--- src/rtl/ate_pkg.sv ---
// Shared types and constants for the adaptive threshold engine frame sequencer.
package ate_pkg;
  localparam int unsigned BLK_PIX  = 64;
  localparam int unsigned BLK_DIM  = 8;
  localparam int unsigned CORE_LAT = 64;
  localparam int unsigned PIX_W    = 8;

  typedef enum logic [1:0] {IDLE, ALIGN, FEED, DRAIN} state_t;
endpackage

--- src/rtl/ate_frame_ctrl_if.sv ---
// Bus bundle between the frame sequencer, image/result/threshold memories and the ate core.
interface ate_frame_ctrl_if
  import ate_pkg::*;
#(
  parameter int unsigned AW = 11,
  parameter int unsigned BW = 5
);
  logic             start;
  logic             busy;
  logic             done;
  logic [AW-1:0]    img_addr;
  logic             img_rd;
  logic [PIX_W-1:0] img_data;
  logic             ate_reset;
  logic [PIX_W-1:0] ate_pix;
  logic             ate_bin;
  logic [PIX_W-1:0] ate_thr;
  logic             res_we;
  logic [AW-1:0]    res_addr;
  logic             res_data;
  logic             thr_we;
  logic [BW-1:0]    thr_addr;
  logic [PIX_W-1:0] thr_data;

  modport master (
    input  start, img_data, ate_bin, ate_thr,
    output busy, done, img_addr, img_rd, ate_reset, ate_pix,
           res_we, res_addr, res_data, thr_we, thr_addr, thr_data
  );

  modport slave (
    output start, img_data, ate_bin, ate_thr,
    input  busy, done, img_addr, img_rd, ate_reset, ate_pix,
           res_we, res_addr, res_data, thr_we, thr_addr, thr_data
  );
endinterface

--- src/rtl/ate_blk_addr_gen.sv ---
// Walks an image in 8x8-block order (c, r, bx, by) and tracks the matching raster address
// and block index; one step per asserted step cycle, wrapping to pixel 0 after the last pixel.
module ate_blk_addr_gen
  import ate_pkg::*;
#(
  parameter int unsigned BLK_W = 6,
  parameter int unsigned BLK_H = 4,
  parameter int unsigned AW    = 11,
  parameter int unsigned BW    = 5
) (
  input  logic          clk,
  input  logic          reset,
  input  logic          clear,
  input  logic          step,
  output logic [AW-1:0] addr,
  output logic [BW-1:0] blk,
  output logic          at_last_c
);
  localparam int unsigned ROW_PIX = BLK_DIM * BLK_W;
  localparam logic [BW-1:0] BX_LAST = BW'(BLK_W - 1);
  localparam logic [BW-1:0] BY_LAST = BW'(BLK_H - 1);

  logic [2:0]    c;
  logic [2:0]    r;
  logic [BW-1:0] bx;
  logic [BW-1:0] by;

  assign at_last_c = (c == 3'd7) && (r == 3'd7) && (bx == BX_LAST) && (by == BY_LAST);

  // Address is stepped incrementally: +1 along a block row, jump to next row, next block or next band.
  always_ff @(posedge clk) begin
    if (reset || clear) begin
      c    <= '0;
      r    <= '0;
      bx   <= '0;
      by   <= '0;
      blk  <= '0;
      addr <= '0;
    end else if (step) begin
      c <= c + 3'd1;
      if (c != 3'd7) begin
        addr <= addr + AW'(1);
      end else begin
        r <= r + 3'd1;
        if (r != 3'd7) begin
          addr <= addr + AW'(ROW_PIX - 7);
        end else begin
          blk <= blk + BW'(1);
          if (bx != BX_LAST) begin
            bx   <= bx + BW'(1);
            addr <= addr - AW'(7 * ROW_PIX - 1);
          end else begin
            bx <= '0;
            if (by != BY_LAST) begin
              by   <= by + BW'(1);
              addr <= addr + AW'(1);
            end else begin
              by   <= '0;
              blk  <= '0;
              addr <= '0;
            end
          end
        end
      end
    end
  end
endmodule

--- src/rtl/ate_frame_ctrl.sv ---
// Frame sequencer: streams an image to the ate core in block order, then writes back
// the delayed bin bits and per-block thresholds, flushing the core after the last pixel.
module ate_frame_ctrl
  import ate_pkg::*;
#(
  parameter int unsigned BLK_W = 6,
  parameter int unsigned BLK_H = 4,
  parameter int unsigned AW    = 11,
  parameter int unsigned BW    = 5
) (
  input  logic            clk,
  input  logic            reset,
  ate_frame_ctrl_if.master bus
);
  localparam int unsigned NPIX = BLK_PIX * BLK_W * BLK_H;
  localparam int unsigned SW   = AW + 1;
  localparam logic [SW-1:0] S_FEED_LAST = SW'(NPIX - 1);
  localparam logic [SW-1:0] S_WR_PRE    = SW'(CORE_LAT);
  localparam logic [SW-1:0] S_WR_STOP   = SW'(NPIX + CORE_LAT);
  localparam logic [SW-1:0] S_DONE_PRE  = SW'(NPIX + CORE_LAT - 1);
  localparam logic [SW-1:0] S_THR_LAST  = SW'(NPIX);

  state_t        state;
  logic [SW-1:0] s;
  logic          busy;
  logic          done;
  logic          img_rd;
  logic          ate_reset;
  logic          res_we;
  logic          thr_we;
  logic          streaming_c;
  logic          rd_last_c;
  logic          wr_last_c;
  logic [AW-1:0] rd_addr;
  logic [AW-1:0] wr_addr;
  logic [BW-1:0] wr_blk;
  logic [BW-1:0] unused_rd_blk;

  assign streaming_c = (state == FEED) || (state == DRAIN);

  // Strobes are scheduled one cycle ahead from the stream counter s (s = 0 on the first FEED cycle).
  always_ff @(posedge clk) begin
    if (reset) begin
      state     <= IDLE;
      s         <= '0;
      busy      <= 1'b0;
      done      <= 1'b0;
      img_rd    <= 1'b0;
      ate_reset <= 1'b1;
      res_we    <= 1'b0;
      thr_we    <= 1'b0;
    end else begin
      res_we <= streaming_c && (s >= S_WR_PRE) && (s < S_WR_STOP);
      thr_we <= streaming_c && (s >= S_WR_PRE) && (s <= S_THR_LAST) && (s[5:0] == 6'd0);
      done   <= streaming_c && (s == S_DONE_PRE);
      case (state)
        IDLE: begin
          s <= '0;
          if (bus.start) begin
            state  <= ALIGN;
            busy   <= 1'b1;
            img_rd <= 1'b1;
          end
        end
        ALIGN: begin
          state     <= FEED;
          ate_reset <= 1'b0;
        end
        FEED: begin
          s      <= s + SW'(1);
          img_rd <= img_rd && !rd_last_c;
          if (s == S_FEED_LAST) state <= DRAIN;
        end
        DRAIN: begin
          s <= s + SW'(1);
          if (res_we && wr_last_c) begin
            state     <= IDLE;
            busy      <= 1'b0;
            ate_reset <= 1'b1;
          end
        end
        default: state <= IDLE;
      endcase
    end
  end

  ate_blk_addr_gen #(.BLK_W(BLK_W), .BLK_H(BLK_H), .AW(AW), .BW(BW)) u_rd_gen (
    .clk      (clk),
    .reset    (reset),
    .clear    (state == IDLE),
    .step     (img_rd),
    .addr     (rd_addr),
    .blk      (unused_rd_blk),
    .at_last_c(rd_last_c)
  );

  // Second walker trails the reads by the core latency and addresses the write-back.
  ate_blk_addr_gen #(.BLK_W(BLK_W), .BLK_H(BLK_H), .AW(AW), .BW(BW)) u_wr_gen (
    .clk      (clk),
    .reset    (reset),
    .clear    (state == IDLE),
    .step     (res_we),
    .addr     (wr_addr),
    .blk      (wr_blk),
    .at_last_c(wr_last_c)
  );

  assign bus.busy      = busy;
  assign bus.done      = done;
  assign bus.img_rd    = img_rd;
  assign bus.img_addr  = rd_addr;
  assign bus.ate_reset = ate_reset;
  assign bus.ate_pix   = (state == FEED) ? bus.img_data : '0;
  assign bus.res_we    = res_we;
  assign bus.res_addr  = wr_addr;
  assign bus.res_data  = bus.ate_bin;
  assign bus.thr_we    = thr_we;
  assign bus.thr_addr  = wr_blk;
  assign bus.thr_data  = bus.ate_thr;
endmodule

--- src/flat_wrapper.sv ---
// flat-port wrapper written by rule: the top's interface ports become plain ports
module ate_frame_ctrl_flat import ate_pkg::*;
#(
  parameter int unsigned BLK_W = 6,
  parameter int unsigned BLK_H = 4,
  parameter int unsigned AW    = 11,
  parameter int unsigned BW    = 5
)
  (clk, reset, bus_start, bus_img_data, bus_ate_bin, bus_ate_thr, bus_busy, bus_done, bus_img_addr, bus_img_rd, bus_ate_reset, bus_ate_pix, bus_res_we, bus_res_addr, bus_res_data, bus_thr_we, bus_thr_addr, bus_thr_data);
  ate_frame_ctrl_if #(.AW(AW), .BW(BW)) bus_i ();
  input  logic clk;
  input  logic reset;
  input wire logic [$bits(bus_i.start)-1:0] bus_start;
  input wire logic [$bits(bus_i.img_data)-1:0] bus_img_data;
  input wire logic [$bits(bus_i.ate_bin)-1:0] bus_ate_bin;
  input wire logic [$bits(bus_i.ate_thr)-1:0] bus_ate_thr;
  output wire logic [$bits(bus_i.busy)-1:0] bus_busy;
  output wire logic [$bits(bus_i.done)-1:0] bus_done;
  output wire logic [$bits(bus_i.img_addr)-1:0] bus_img_addr;
  output wire logic [$bits(bus_i.img_rd)-1:0] bus_img_rd;
  output wire logic [$bits(bus_i.ate_reset)-1:0] bus_ate_reset;
  output wire logic [$bits(bus_i.ate_pix)-1:0] bus_ate_pix;
  output wire logic [$bits(bus_i.res_we)-1:0] bus_res_we;
  output wire logic [$bits(bus_i.res_addr)-1:0] bus_res_addr;
  output wire logic [$bits(bus_i.res_data)-1:0] bus_res_data;
  output wire logic [$bits(bus_i.thr_we)-1:0] bus_thr_we;
  output wire logic [$bits(bus_i.thr_addr)-1:0] bus_thr_addr;
  output wire logic [$bits(bus_i.thr_data)-1:0] bus_thr_data;
  assign bus_i.start = bus_start;
  assign bus_i.img_data = bus_img_data;
  assign bus_i.ate_bin = bus_ate_bin;
  assign bus_i.ate_thr = bus_ate_thr;
  assign bus_busy = bus_i.busy;
  assign bus_done = bus_i.done;
  assign bus_img_addr = bus_i.img_addr;
  assign bus_img_rd = bus_i.img_rd;
  assign bus_ate_reset = bus_i.ate_reset;
  assign bus_ate_pix = bus_i.ate_pix;
  assign bus_res_we = bus_i.res_we;
  assign bus_res_addr = bus_i.res_addr;
  assign bus_res_data = bus_i.res_data;
  assign bus_thr_we = bus_i.thr_we;
  assign bus_thr_addr = bus_i.thr_addr;
  assign bus_thr_data = bus_i.thr_data;
  ate_frame_ctrl #(.BLK_W(BLK_W), .BLK_H(BLK_H), .AW(AW), .BW(BW)) u_core (.clk(clk), .reset(reset), .bus(bus_i));
endmodule
--- config.mk ---
export PLATFORM = asap7
export DESIGN_NAME = ate_frame_ctrl_flat
export DESIGN_NICKNAME = d
export VERILOG_FILES = /design/src/rtl/ate_pkg.sv /design/src/rtl/ate_frame_ctrl_if.sv /design/src/rtl/ate_blk_addr_gen.sv /design/src/rtl/ate_frame_ctrl.sv /design/src/flat_wrapper.sv
export SDC_FILE = /design/constraint.sdc
export NUM_CORES = 1
export LEC_CHECK = 0
export CAP_MARGIN = 20
export CELL_PAD_IN_SITES_DETAIL_PLACEMENT = 1
export CELL_PAD_IN_SITES_GLOBAL_PLACEMENT = 2
export CORE_ASPECT_RATIO = 2
export CORE_MARGIN = 0.5
export CORE_UTILIZATION = 40
export CORNER = BC
export DETAILED_ROUTE_END_ITERATION = 16
export DONT_BUFFER_PORTS = 1
export GPL_ROUTABILITY_DRIVEN = 0
export PLACE_DENSITY_LB_ADDON = 0.1
export SLEW_MARGIN = 20
export SYNTH_ARGS = -nofsm -noshare
export SYNTH_HDL_FRONTEND = slang
export SYNTH_SLANG_ARGS = --single-unit
--- constraint.sdc ---
# times in ps, capacitances in fF
create_clock -name clk -period 240 [get_ports clk]
set_input_delay 12 -clock clk [delete_from_list [all_inputs] [get_ports clk]]
set_output_delay 12 -clock clk [all_outputs]
set_load 2 [all_outputs]
# After elaboration in Yosys (flattened, before gate mapping)
# Cells that the tools add are included.
op_classes:
  n_addsub: 16
  order_cmp: 3
  n_eq_ne: 24
  n_mux: 26
  bitwise: 6
  n_reduce_logical: 33
ops:
  columns: ["op", "n"]
  rows:
  - ["$mux 11", 8]
  - ["$mux 5", 6]
  - ["$add 5x1->5 const B", 5]
  - ["$eq 12x11->1 const B", 2]
  - ["$pmux 12 s2", 1]
  - ["$add 11x1->11 const B", 2]
  - ["$add 11x6->11 const B", 2]
  - ["$sub 11x9->11 const B", 2]
  - ["$logic_and 1x1->1", 13]
  - ["$add 12x1->12 const B", 1]
  - ["$add 3x1->3 const B", 4]
  - ["$eq 3x3->1 const B", 4]
  - ["$ge 12x7->1 const B", 1]
  - ["$le 12x11->1 const B", 1]
  - ["$lt 12x11->1 const B", 1]
  - ["$ne 3x3->1 const B", 4]
  - ["$reduce_and 3->1", 4]
  - ["$eq 5x2->1 const B", 2]
  - ["$eq 5x3->1 const B", 2]
  - ["$ne 5x2->1 const B", 2]
  - ["$ne 5x3->1 const B", 2]
  - ["$mux 8", 1]
  - ["$pmux 2 s4", 1]
  - ["$reduce_and 2->1", 4]
  - ["other kinds (14)", 33]
word_totals:
  regBits: 79
  inputBits: 20
  out_inout_bits: 50
  elab_cells: 127

# Logic depth before layout (Yosys ltp)
# Gate-level depths: netlist of the first run.
logic_depth:
  ltp_word: 7
  depth_mapped: 8
  ltp_nobuf: 6

# By module
# A second synthesis of the first run with hierarchy kept.
hier_totals:
  cells_unflattened: 659
  hier_area_um2: 79.723
modules_own_cells:
  columns: ["module", "instances", "cells_each", "area_each_um2", "seq_area_each_um2"]
  rows:
  - ["ate_blk_addr_gen", 2, 261, 31.828, 9.331]
  - ["ate_frame_ctrl", 1, 137, 16.067, 5.832]

# Least setup slack after synthesis of the first run
# OpenSTA, ideal clock, no wires.
synth_path:
  path_type: "register -> register"
  from: "register u_core.u_rd_gen.r[0]"
  to: "register u_core.u_rd_gen.by[3]"
  setup_time_ps: 15.0
  arrival_ps: 209.1
  t_required_ps: 225.0
  setup_slack_ps: 15.9
  stages_incl_launch_ff: 8
  n_path_buf: 1
  period_less_slack_ps: 224.1
  path_cell_list: "DFFHQNx1 > OR3x1 > OR3x1 > BUFx3 > OR4x1 > OR2x2 > XOR2x2 > AND2x2"
synth_between:
  elab_chain_cells: 3
synth_lines:
  columns: ["item", "line_no", "source"]
  rows:
  - ["from (decl)", "ate_blk_addr_gen.sv:24", "logic [2:0] r;"]
  - ["from (signal assigned)", "ate_blk_addr_gen.sv:44", "r <= r + 3'd1;"]
  - ["$ne 3x3->1", "ate_blk_addr_gen.sv:45", "if (r != 3'd7) begin"]
  - ["$not 1->1 (no source line)", null, null]
  - ["$reduce_and 4->1 (no source line)", null, null]
  - ["to (signal assigned)", "ate_blk_addr_gen.sv:55", "by <= by + BW'(1);"]
  - ["to (decl)", "ate_blk_addr_gen.sv:26", "logic [BW-1:0] by;"]
# No other way between the ends.
# A chain may end at the register's enable or synchronous reset.

# Worst setup path in the final report of the first run
layout_path:
  from: "register u_core.u_wr_gen.bx[1]"
  to: "register u_core.state[0]"
layout_between:
  elab_chain_cells: 6
layout_lines:
  columns: ["item", "line_no", "source"]
  rows:
  - ["from (decl)", "ate_blk_addr_gen.sv:25", "logic [BW-1:0] bx;"]
  - ["from (signal assigned)", "ate_blk_addr_gen.sv:50", "bx <= bx + BW'(1);"]
  - ["$eq 5x3->1", "ate_blk_addr_gen.sv:28", "assign at_last_c = (c == 3'd7) && (r == 3'd7) && (bx == BX_LAST) && (by == BY_LAST);"]
  - ["$logic_and 1x1->1 (2 in a row)", "ate_blk_addr_gen.sv:28", null]
  - ["$logic_and 1x1->1", "ate_frame_ctrl.sv:76", "if (res_we && wr_last_c) begin"]
  - ["$ne 2x2->1 (no source line)", null, null]
  - ["$reduce_and 3->1 (no source line)", null, null]
  - ["to (signal assigned)", "ate_frame_ctrl.sv:72", "if (s == S_FEED_LAST) state <= DRAIN;"]
  - ["to (signal assigned)", "ate_frame_ctrl.sv:77", "state <= IDLE;"]
  - ["to (signal assigned)", "ate_frame_ctrl.sv:82", "default: state <= IDLE;"]
  - ["to (decl)", "ate_frame_ctrl.sv:23", "state_t state;"]
# No other way between the ends.

==> summary.md, run 1 <==
| Metric | Value |
|---|---|
| Standard cell area after detailed placement | `between 70 and 80 µm²` |
| Setup repair after global routing missed its margin | `no` |
| Power density relative to cell area | `between 10000 and 15000 nW/µm²` |
| Fraction of registers with async set/reset | `0` |
| Worst-case reg-to-reg path depth | `9` |
| Share of the clock period used by the worst path | `0.977` |
| Wire length of the first global-routing pass | `2730 µm` |
| Clock network fraction of total power | `0.383` |
| Count of port buffers added during placement | `0` |
| Capturing element type of the critical path | `flop` |
| Post-synthesis share of cell area spent on and, or, nand and nor gates | `0.314` |
| Cell at the root of the clock tree | `BUFx4` |
| Outcome | `completed` |
| M4 Wirelength | `70 µm` |
| Global route overflow | `0` |
| Vias post-DR | `~5500` |
| Vias per cell | `a little over 7` |
| Core ar. | `about 180 µm²` |
| Clk sinks | `79` |
| Synthesized net count | `639` |
| Library cells used by synthesis | `43` |
| Final hold slack | `4.14 ps` |
| Xor and xnor fraction of the mapped netlist area | `0.0605` |
| Static leakage power | `between 50 and 60 nW` |
| Startpoint type of the worst setup path | `flop` |
| Combined flip-flop and latch cell area | `~23 µm²` |
| Power share of the combinational group | `0.088` |
| Fillcell total | `between 1000 and 1500` |
| Hold_sp | `reset` |
| Clock-pin slew on the worst setup and hold paths | `about 18 ps` |
| Part of the power in registers | `0.529` |
| Switching power share of the total | `0.249` |
| Cell type with the largest total area after synthesis | `DFFHQNx1` |
| Max frequency | `roughly 4.3 GHz` |
| Die Footprint | `between 200 and 250 µm²` |
| Minimum clock period after layout | `234 ps` |
| Worst-path cell with the longest stage delay | `OR5x1` |
| Clock Skews | `around 4.7 ps` |
| Slowest Stage Delay on Critical Path | `approximately 53 ps` |
| Post-synth design cell area | `~75 µm²` |
| Commonest cells post-synth | `79 x DFFHQNx1, 68 x INVx1, 50 x AND3x1, 43 x OR3x1, 42 x AO21x1` |
| Number of I/O pins | `70` |
| Die Height | `20.3 µm` |
| Skew-Pair Late Insertion Delay | `around 50 ps` |
| Number of global-route vias before repair | `~5500` |
| Global-route total usage across every layer | `0.101` |
| Final design instance area without fill | `slightly above 80 µm²` |
| Number of routed nets with antenna violations | `0` |
| Buffer depth of the longest clock path | `2` |
| Hold crit path type | `input port to flop` |
| Clock tree from TritonCTS | `built` |
| Hold violation total from the final report | `0` |
| List of cells traversed by the critical path | `INVx1 > OR5x1 > OR3x2 > BUFx3 > AND3x1 > AOI21x1 > BUFx2 > AOI21x1 > BUFx2` |
| Fraction of post-synthesis cell area in the top cell type by area | `0.308` |
| Internal | `715 µW` |
| Arrival time of data at the critical path endpoint | `~280 ps` |
| M3 wire len | `between 1000 and 1500 µm` |
| Combinational family with the most area after synthesis | `simple AND/OR/NAND/NOR gates` |
| Fin. max-slew vios | `0` |
| Number of max-capacitance violations reported | `0` |
| Multi-input logic area | `approximately 46 µm²` |
| Relative area change from synthesis to final layout | `8.88%` |
| Final setup slack of the worst path | `between 5 and 6 ps` |
| Endpoint of the most critical setup path | `u_core.state[0]$_SDFFE_PP0P_` |
| M2 Wirelength | `a little under 600 µm` |
| Sum Neg Setup Slack | `0 ps` |
| Cells after synthesis | `619` |
| DP Wirelength | `about 1400 µm` |
| Die W | `~11 µm` |
| DRC violation count after routing | `0` |
| Headroom to the max-slew limit | `0.767` |
| Crit Path Max Fanout | `9` |
| Pre-Repair DR Iteration Count | `4` |
| Number of design-rule violations left by the first detailed-router iteration | `between 100 and 150` |
| Maximum number of pins on one net before global-route repair | `46` |
| Count of warnings emitted by yosys | `1` |
| Depth of the CTS H-tree | `3` |
| Max layer used | `M6` |
| Wire length reported by the detailed router | `approximately 1800 µm` |
| Tightest Pin Transition | `74.7 ps` |
| CP required | `between 200 and 300 ps` |
| Worst voltage drop across the vdd grid | `around 6700 µV` |
| Number of setup violations in the final report | `0` |
| DP Worst Slack | `about 15 ps` |
| Share of cells above drive strength 1 | `0.311` |
| Cell row count | `between 70 and 80` |
| Average wire length per cell after detail routing | `about 2.3 µm` |
| Final antenna diode count | `0` |
| Post-synthesis share of cell area spent on full adders, half adders and majority gates | `0` |
| Net Switching | `237 µW` |
| End-of-flow core utilization | `0.442` |
| Syn_area_per_cell | `0.121 µm²` |
| Starting Density | `0.406` |
| Biggest area contributors in the synthesized netlist | `DFFHQNx1 31%, AND3x1 5.9%, OR3x1 5.0%` |
| Sequential element share of the synthesized area | `0.308` |
| Nets | `about 650` |
| Cell with the most instances after synthesis | `DFFHQNx1` |
| Most frequently used flop master after synthesis | `DFFHQNx1` |
| Flip-flop and latch count after synthesis | `79` |
| Number of buffers inserted during clock tree synthesis | `9` |
| Reg2reg setup slack | `6 ps` |
| Type of the worst setup path | `flop to flop` |
| Reg2Reg Launch Point | `u_core.u_wr_gen.bx[1]$_SDFFE_PP0P_` |
| Share of the synthesized area in compound gates (AO/OA/AOI/OAI) | `0.236` |
| Worst setup path startpoint | `u_core.u_wr_gen.bx[1]$_SDFFE_PP0P_` |
| End of the worst register-to-register path | `u_core.state[0]$_SDFFE_PP0P_` |
cell type report:
| class | instances | share of cell area |
|---|---|---|
| inverters | 68 | 0.0366 |
| flip-flops and latches | 79 | 0.283 |
| clock inverters | 2 | 0.00179 |
| clock buffers | 12 | 0.0204 |
| well taps | 142 | 0.0509 |
| repair buffers | 44 | 0.0464 |
| multi-input cells | 431 | 0.561 |
power groups by stage:
| stage | Sequential [mW] | Combinational (mW) | Clock [mW] |
|---|---|---|---|
| after floorplan | 0.524 | 0.0732 | 0 |
| after global placement | 0.523 | 0.0785 | 0 |
| after detailed placement | 0.523 | 0.0790 | 0 |
| after CTS | 0.504 | 0.0846 | 0.370 |
| after global routing | 0.503 | 0.0881 | 0.384 |
| final | 0.503 | 0.0840 | 0.365 |
logic make-up (layout without fill, tap and decap cells):
group                  count (synthesis)  after routing
XOR/XNOR                              28             28
flip-flops                            79             79
buffers and inverters                109            126
AO/OA/AOI/OAI                        151            151
AND/OR/NAND/NOR                      252            252
routing by layer:
| layer | track usage | vias to the layer above |
|---|---|---|
| M6 | 0.00187 | 0 |
| M3 | 0.256 | 167 |
| M5 | 0.0245 | 10 |
| M4 | 0.0170 | 49 |
| M7 | 0 | - |
| M2 | 0.177 | 3109 |
| M1 | - | 2197 |
placed cells by master, fill, tap and decap left out, types with 4 or more instances in the layout:
cell	instances
BUFx3	34
OA21x2	28
AND2x2	30
AO221x1	13
OAI21x1	9
BUFx4	9
OA31x2	5
NOR3x1	6
AOI21x1	15
AO32x1	6
XNOR2x2	21
AND3x1	50
AND5x1	4
OA211x2	19
OR2x2	18
NOR2x1	25
DFFHQNx1	78
OR5x1	7
XOR2x2	5
AO21x1	42
AND4x1	12
OR4x1	16
BUFx2	10
OR3x1	43
INVx1	68
NAND2x1	35
what timing repair did:
action                     4_1_cts  5_1_grt
resized for setup                0        1
hold endpoints to repair        32        1
setup endpoints to repair        0        1
hold buffers                     8        1
setup buffers                    0        1
flip-flops by register name (all words and copies together) (netlist names):
name and cells:
u_core.u_wr_gen.c 3, u_core.bus.thr_we 1, u_core.u_wr_gen.bx 5, u_core.u_rd_gen.addr 11
u_core.bus.img_rd 1, u_core.u_rd_gen.bx 5, u_core.u_wr_gen.blk 5, u_core.u_wr_gen.by 5
u_core.s 12, u_core.bus.busy 1, u_core.bus.ate_reset 1, u_core.u_rd_gen.c 3
u_core.u_rd_gen.by 5, u_core.u_rd_gen.r 3, u_core.u_wr_gen.addr 11, u_core.bus.done 1
u_core.u_wr_gen.r 3, u_core.bus.res_we 1, u_core.state 2
metrics by stage:
step,power [mW],std cells
after global placement,0.601,754
after floorplan,0.597,619
after CTS,0.958,776
after detailed placement,0.602,754
after global routing,0.975,778
final,0.952,778
worst max-delay path: cells and delay by family, from the launching register on:
| kind | cells | cell delay [ps] |
|---|---|---|
| AND/OR/NAND/NOR | 3 | 104 |
| buffers and inverters | 4 | 61 |
| flip-flops | 1 | 49 |
| AO/OA/AOI/OAI | 2 | 15 |
worst min-delay path by stage:
stage / end / slack [ps] / depth (start not counted)
global placement: u_core.s[5]$_SDFFE_PP0P_ / 8 / 1
CTS: u_core.bus.busy$_SDFFE_PP0P_ / 1 / 3
detailed placement: u_core.s[6]$_SDFFE_PP0P_ / 8 / 1
finish: u_core.s[1]$_SDFFE_PP0P_ / 4 / 4
global route: u_core.s[1]$_SDFFE_PP0P_ / 5 / 4
floorplan: u_core.state[0]$_SDFFE_PP0P_ / 16 / 2
Power figures use the tool's default switching activity.
==> run 2: changes to the inputs <==
==> constraint.sdc (replaced) <==
# times in ps, capacitances in fF
create_clock -name clk -period 240 [get_ports clk]
set_input_delay 48 -clock clk [delete_from_list [all_inputs] [get_ports clk]]
set_output_delay 48 -clock clk [all_outputs]
set_load 2 [all_outputs]
==> run 2 against run 1 <==
  * Critical path type unchanged
  * Register-to-register slack better by 16 ps
  * Maximum frequency up 7.4%
  * Sequential cell count unchanged
  * Routed wire length up 0.34%
  * Utilization down 0.17 points
  * Critical endpoint is now u_core.u_rd_gen.by[3]$_SDFFE_PP0P_
  * Die area unchanged
  * Power up 2.9%
  * Sequential share of layout area up 0.089 points
  * Sequential power about the same
==> summary.md, run 2 (synthesized netlist as in run 1, its figures left out) <==
| Metric | Value |
|---|---|
| Outcome | `completed` |
| Max frequency | `4.58 GHz` |
| Multi-input logic area | `about 46 µm²` |
| Slowest Stage Delay on Critical Path | `~47 ps` |
| Clock-pin slew on the worst setup and hold paths | `around 19 ps` |
| Clk sinks | `~80` |
| Hold violation total from the final report | `0` |
| Share of the clock period used by the worst path | `0.910` |
| Arrival time of data at the critical path endpoint | `258 ps` |
| Post-CTS Hold Fix Bufs | `3` |
| Reg2reg setup slack | `roughly 22 ps` |
| Number of design-rule violations left by the first detailed-router iteration | `88` |
| Largest registers | `u_core.s (12), u_core.u_rd_gen.addr (11), u_core.u_wr_gen.addr (11)` |
| Global-route total usage across every layer | `0.102` |
| M2 track demand over resource | `0.177` |
| Cell total after placement | `between 700 and 800` |
| Wire length of the first global-routing pass | `about 2800 µm` |
| Number of max-capacitance violations reported | `0` |
| Maximum number of pins on one net before global-route repair | `46` |
| Vias post-DR | `approximately 5600` |
| Type of the worst setup path | `flop to flop` |
| Worst-case reg-to-reg path depth | `6` |
| Starting Density | `0.406` |
| Minimum clock period after layout | `approximately 220 ps` |
| Die Footprint | `between 200 and 250 µm²` |
| M4 track demand over resource | `0.0155` |
| CP dominant cell by count | `OR3x1` |
| Buffer depth of the longest clock path | `2` |
| Startpoint type of the worst setup path | `flop` |
| Headroom to the max-slew limit | `0.790` |
| Commonest cells after routing, fill and taps aside | `79 x DFFHQNx1, 68 x INVx1, 50 x AND3x1` |
| DP Worst Slack | `about 16 ps` |
| Wire length reported by the detailed router | `~1800 µm` |
| Share of cells above drive strength 1 | `0.303` |
| Capturing element type of the critical path | `flop` |
| Fillcell total | `1222` |
| Depth of the CTS H-tree | `3` |
| Total setup buffers inserted after CTS | `0` |
| Nets | `between 600 and 700` |
| Skew-Pair Late Insertion Delay | `around 48 ps` |
| CTS-repair resized insts | `0` |
| Average wire length per cell after detail routing | `around 2.3 µm` |
| Non-filler instance count after layout | `between 700 and 800` |
| Count of port buffers added during placement | `0` |
| Crit Path Max Fanout | `6` |
| End of the worst register-to-register path | `u_core.u_rd_gen.by[3]$_SDFFE_PP0P_` |
| Fin. max-slew vios | `0` |
| Pre-Repair DR Iteration Count | `4` |
| Combined flip-flop and latch cell area | `between 20 and 25 µm²` |
| Most common cell after layout, fill and taps aside | `DFFHQNx1` |
| Final hold slack | `between 9 and 10 ps` |
| Flip-flop count of the largest register after layout | `12` |
| CP required | `280 ps` |
| Cell row count | `71` |
| Worst setup path startpoint | `u_core.u_rd_gen.r[2]$_SDFFE_PP0P_` |
| Final antenna diode count | `0` |
| Clock Skews | `~3.2 ps` |
| List of cells traversed by the critical path | `OR3x1 > OR3x1 > OR4x1 > OR2x2 > XOR2x2 > AND2x2` |
| Global Route M3 Usage | `0.261` |
| Die W | `between 10 and 15 µm` |
| Power density relative to cell area | `12100 nW/µm²` |
| Core ar. | `roughly 180 µm²` |
| Setup repair after global routing missed its margin | `no` |
| Worst voltage drop across the vdd grid | `between 5000 and 6000 µV` |
| Number of setup violations in the final report | `0` |
| Static leakage power | `~53 nW` |
| Global route overflow | `0` |
| Final setup slack of the worst path | `21.7 ps` |
| Number of routed nets with antenna violations | `0` |
| DRC violation count after routing | `0` |
| Number of buffers inserted during clock tree synthesis | `9` |
| Tightest Pin Transition | `around 67 ps` |
| Worst-path cell with the longest stage delay | `DFFHQNx1` |
| Cell at the root of the clock tree | `BUFx4` |
| Grt peak-use layer | `M3` |
| Relative area change from synthesis to final layout | `8.47%` |
| Reg2Reg Launch Point | `u_core.u_rd_gen.r[2]$_SDFFE_PP0P_` |
| Clock tree from TritonCTS | `built` |
| Die Height | `about 20 µm` |
| Hold crit path type | `input port to flop` |
| Sum Neg Setup Slack | `0 ps` |
| Number of I/O pins | `70` |
| Register with the most flip-flops | `u_core.s` |
| DP Wirelength | `1360 µm` |
| Endpoint of the most critical setup path | `u_core.u_rd_gen.by[3]$_SDFFE_PP0P_` |
| Vias per cell | `7.20` |
| Number of global-route vias before repair | `approximately 5500` |
[run 2: cell types whose count changed in the layout (fill, tap and decap cells not counted)]
cell / before / now
BUFx2: 10 / 5
INVx3: 2 / 1
BUFx12: 1 / 2
BUFx3: 34 / 33
DFFHQNx2: 1 / 0
DFFHQNx1: 78 / 79
[run 2: final cells by class]
type                    count  share of cell area
clock buffers              14              0.0243
inverters                  68              0.0367
clock inverters             1            0.000899
repair buffers             37              0.0401
well taps                 142              0.0511
multi-input cells         431               0.563
flip-flops and latches     79               0.284
[run 2: metal layers]
metal,vias up,share of wire,routed length (µm)
M1,2185,-,-
M2,3148,0.33,588
M3,174,0.61,1090
M4,40,0.039,69
M5,10,0.021,37
M6,0,0.00056,1
M7,-,0,0
[run 2: worst min path at each step]
stage,depth (start not counted),startpoint,endpoint,slack [ps]
floorplan,1,u_core.s[4]$_SDFFE_PP0P_,u_core.bus.thr_we$_SDFF_PP0_,42
global placement,1,reset,u_core.s[5]$_SDFFE_PP0P_,44
detailed placement,1,reset,u_core.s[5]$_SDFFE_PP0P_,44
CTS,2,reset,u_core.bus.ate_reset$_SDFFE_PP1P_,8
global route,2,reset,u_core.bus.ate_reset$_SDFFE_PP1P_,9
finish,2,reset,u_core.bus.ate_reset$_SDFFE_PP1P_,10
[run 2: power breakdown]
group	leakage [nW]	switching, mW	internal, mW	total [mW]
sequential	13.0	0.00394	0.500	0.504
combinational	38.6	0.0502	0.0312	0.0814
clock	1.73	0.181	0.213	0.395
[run 2: stage by stage]
step	power, mW	cell area [µm²]	utilization
6_report	0.980	81.1	0.440
5_1_grt	1.00	81.1	0.440
4_1_cts	0.987	81.1	0.440
3_5_place_dp	0.602	78.8	0.428
3_3_place_gp	0.601	78.8	0.428
2_1_floorplan	0.597	74.7	-
[run 2: worst max-delay path: cells and delay by family, from the launching register on]
kind	cells	cell delay, ps
xor+xnor	1	25
flops	1	47
simple gates	5	137
==> run 3: changes to the inputs <==
--- a/config.mk
+++ b/config.mk
@@ -8,7 +8,6 @@
 export CAP_MARGIN = 20
 export CELL_PAD_IN_SITES_DETAIL_PLACEMENT = 1
 export CELL_PAD_IN_SITES_GLOBAL_PLACEMENT = 2
-export CORE_ASPECT_RATIO = 2
 export CORE_MARGIN = 0.5
 export CORE_UTILIZATION = 40
 export CORNER = BC
==> run 3 against run 2 <==
  * Largest cell class unchanged
  * Utilization decreased by 0.61 points
  * Combinational power decreased by 2%
  * Critical endpoint is now bus_ate_pix[2]
  * Count of clock-buffer cells in the layout down 2
  * Sequential share of layout area up 0.49 points
  * First-iteration DRC count up 82%
  * Routed wire length down 7.7%
  * Final area shrank 1.7%
  * Critical path type is now flop to primary output
  * Sequential power is essentially flat
  * Hold slack got worse by 1.9 ps
==> summary.md, run 3 (synthesized netlist as in run 1, its figures left out) <==
| Metric | Value |
|---|---|
| Number of I/O pins | `70` |
| Capturing element type of the critical path | `primary output` |
| Net Switching | `256 µW` |
| Global-route total usage across every layer | `0.0962` |
| Most common cell after layout, fill and taps aside | `DFFHQNx1` |
| Depth of the CTS H-tree | `3` |
| Startpoint type of the worst setup path | `flop` |
| Maximum number of pins on one net before global-route repair | `36` |
| Die W | `~15 µm` |
| Crit Path Max Fanout | `13` |
| Register with the most flip-flops | `u_core.s` |
| Design Power | `965 µW` |
| Worst voltage drop across the vdd grid | `about 3700 µV` |
| Number of max-capacitance violations reported | `0` |
| Share of cells above drive strength 1 | `0.303` |
| Average wire length per cell after detail routing | `2.26 µm` |
| Number of buffers inserted during clock tree synthesis | `9` |
| Headroom to the max-slew limit | `0.791` |
| Cell type group with the largest total delay on the critical path | `flip-flops` |
| Static leakage power | `52.5 nW` |
| Arrival time of data at the critical path endpoint | `182 ps` |
| Starting Density | `0.407` |
| Nets | `643` |
| DP Wirelength | `between 1000 and 1500 µm` |
| Clock network fraction of total power | `0.395` |
| Share of the clock period used by the worst path | `0.958` |
| Wire length of the first global-routing pass | `2630 µm` |
| Type of the worst setup path | `flop to primary output` |
| CP required | `roughly 190 ps` |
| Hold violation total from the final report | `0` |
| Cell row count | `50` |
| Fin. max-slew vios | `0` |
| Flip-flop count of the largest register after layout | `12` |
| Die Height | `14.7 µm` |
| Outcome | `completed` |
| Minimum clock period after layout | `roughly 230 ps` |
| Worst-path cell with the longest stage delay | `DFFHQNx1` |
| Relative area change from synthesis to final layout | `6.63%` |
| Clock tree from TritonCTS | `built` |
| Clk sinks | `between 70 and 80` |
| Part of the power in registers | `0.522` |
| Number of routed nets with antenna violations | `0` |
| Slowest Stage Delay on Critical Path | `55 ps` |
| DRC violation count after routing | `0` |
| Number of setup violations in the final report | `0` |
| Tightest Pin Transition | `between 60 and 70 ps` |
| Internal | `just over 700 µW` |
| Die Footprint | `approximately 220 µm²` |
| Largest registers | `u_core.s (12), u_core.u_rd_gen.addr (11), u_core.u_wr_gen.addr (11)` |
| Count of port buffers added during placement | `0` |
| Max frequency | `~4.4 GHz` |
| Final setup slack of the worst path | `10.2 ps` |
| Number of design-rule violations left by the first detailed-router iteration | `between 150 and 200` |
| Cell at the root of the clock tree | `BUFx4` |
| List of cells traversed by the critical path | `BUFx3 > INVx2 > AND3x1` |
| Number of global-route vias before repair | `5358` |
| Sum Neg Setup Slack | `0 ps` |
| Pre-Repair DR Iteration Count | `4` |
| Skew-Pair Late Insertion Delay | `roughly 49 ps` |
| Vias per cell | `between 7 and 8` |
| Commonest cells after routing, fill and taps aside | `79 x DFFHQNx1, 67 x INVx1, 50 x AND3x1` |
| Fillcell total | `around 1200` |
| Wire length reported by the detailed router | `~1600 µm` |
| Setup repair after global routing missed its margin | `no` |
| Power density relative to cell area | `~12000 nW/µm²` |
| Clock-pin slew on the worst setup and hold paths | `~21 ps` |
| Final antenna diode count | `0` |
| Power share of the combinational group | `0.083` |
| Sum of buffers and inverters on the critical path | `2` |
| Switching power share of the total | `0.266` |
| Global route overflow | `0` |
| Vias post-DR | `between 5000 and 6000` |
| DP Worst Slack | `~11 ps` |
| Buffer depth of the longest clock path | `2` |
| Clock Skews | `around 3.5 ps` |
| Core ar. | `approximately 180 µm²` |
| Hold crit path type | `input port to flop` |
==> run 3: cell count changes in the layout (fill, tap and decap cells not counted), moves of 2 or more <==
cell    before  now
BUFx3       33   31
BUFx12       2    0
BUFx4f       0    2
BUFx2        5    3
==> run 3: per-stage QoR <==
stage / utilization / instances / hold slack [ps] / area, µm²
2_1_floorplan: - / 619 / 41.9 / 74.7
3_3_place_gp: 0.420 / 709 / 43.8 / 77.2
3_5_place_dp: 0.420 / 709 / 43.8 / 77.2
4_1_cts: 0.433 / 727 / 1.11 / 79.6
5_1_grt: 0.434 / 728 / 6.55 / 79.7
6_report: 0.434 / 728 / 7.63 / 79.7
==> run 3: what timing repair did <==
| action | CTS | global route |
|---|---|---|
| setup buffers | 0 | 0 |
| endpoints found under the hold margin | 8 | 1 |
| endpoints found under the setup margin | 8 | 0 |
| hold buffers | 2 | 1 |
| resized for setup | 1 | 0 |
==> run 3: worst reg2reg max path, stage by stage (launching register included) <==
cell and delay [ps]:
DFFHQNx1 51, OR3x1 28, OR3x1 38, OR4x1 38, OR2x2 25, XOR2x2 26, AND2x2 14
==> run 3: power by group through the flow <==
stage	Clock (mW)	Combinational, mW	Sequential, mW
2_1_floorplan	0	0.0732	0.524
3_3_place_gp	0	0.0778	0.524
3_5_place_dp	0	0.0782	0.524
4_1_cts	0.388	0.0806	0.504
5_1_grt	0.402	0.0844	0.504
6_report	0.381	0.0800	0.504
==> run 3: path summary, 6_finish.rpt <==
kind | start | end | slack (ps) | depth (start not counted)
worst max-delay path | u_core.state[1]$_SDFFE_PP0P_ | bus_ate_pix[2] | 10 | 3
worst min-delay path | reset | u_core.bus.ate_reset$_SDFFE_PP1P_ | 8 | 2
worst max register to register | u_core.u_rd_gen.c[1]$_SDFFE_PP0P_ | u_core.u_rd_gen.by[3]$_SDFFE_PP0P_ | 13 | 6
worst min register to register | u_core.s[4]$_SDFFE_PP0P_ | u_core.bus.thr_we$_SDFF_PP0_ | 44 | 1
==> run 3: cell type report <==
cell class,instances,area (µm²),area share
clock inverter,4,0.612,0.00769
timing repair buffer,34,2.93,0.0368
clock buffer,12,1.59,0.0199
sequential,79,23.0,0.289
multi-input combinational,431,45.6,0.572
inverter,68,2.99,0.0375
tap,100,2.92,0.0366
==> run 3: routing by layer <==
layer | vias to the layer above | global-route usage | share of wire | wire length [µm]
M1 | 2181 | - | - | -
M2 | 3079 | 0.228 | 0.44 | 716
M3 | 209 | 0.192 | 0.49 | 803
M4 | 45 | 0.0304 | 0.058 | 95
M5 | 0 | 0.0161 | 0.017 | 28
M6 | 0 | 0 | 0 | 0
M7 | - | 0 | 0 | 0
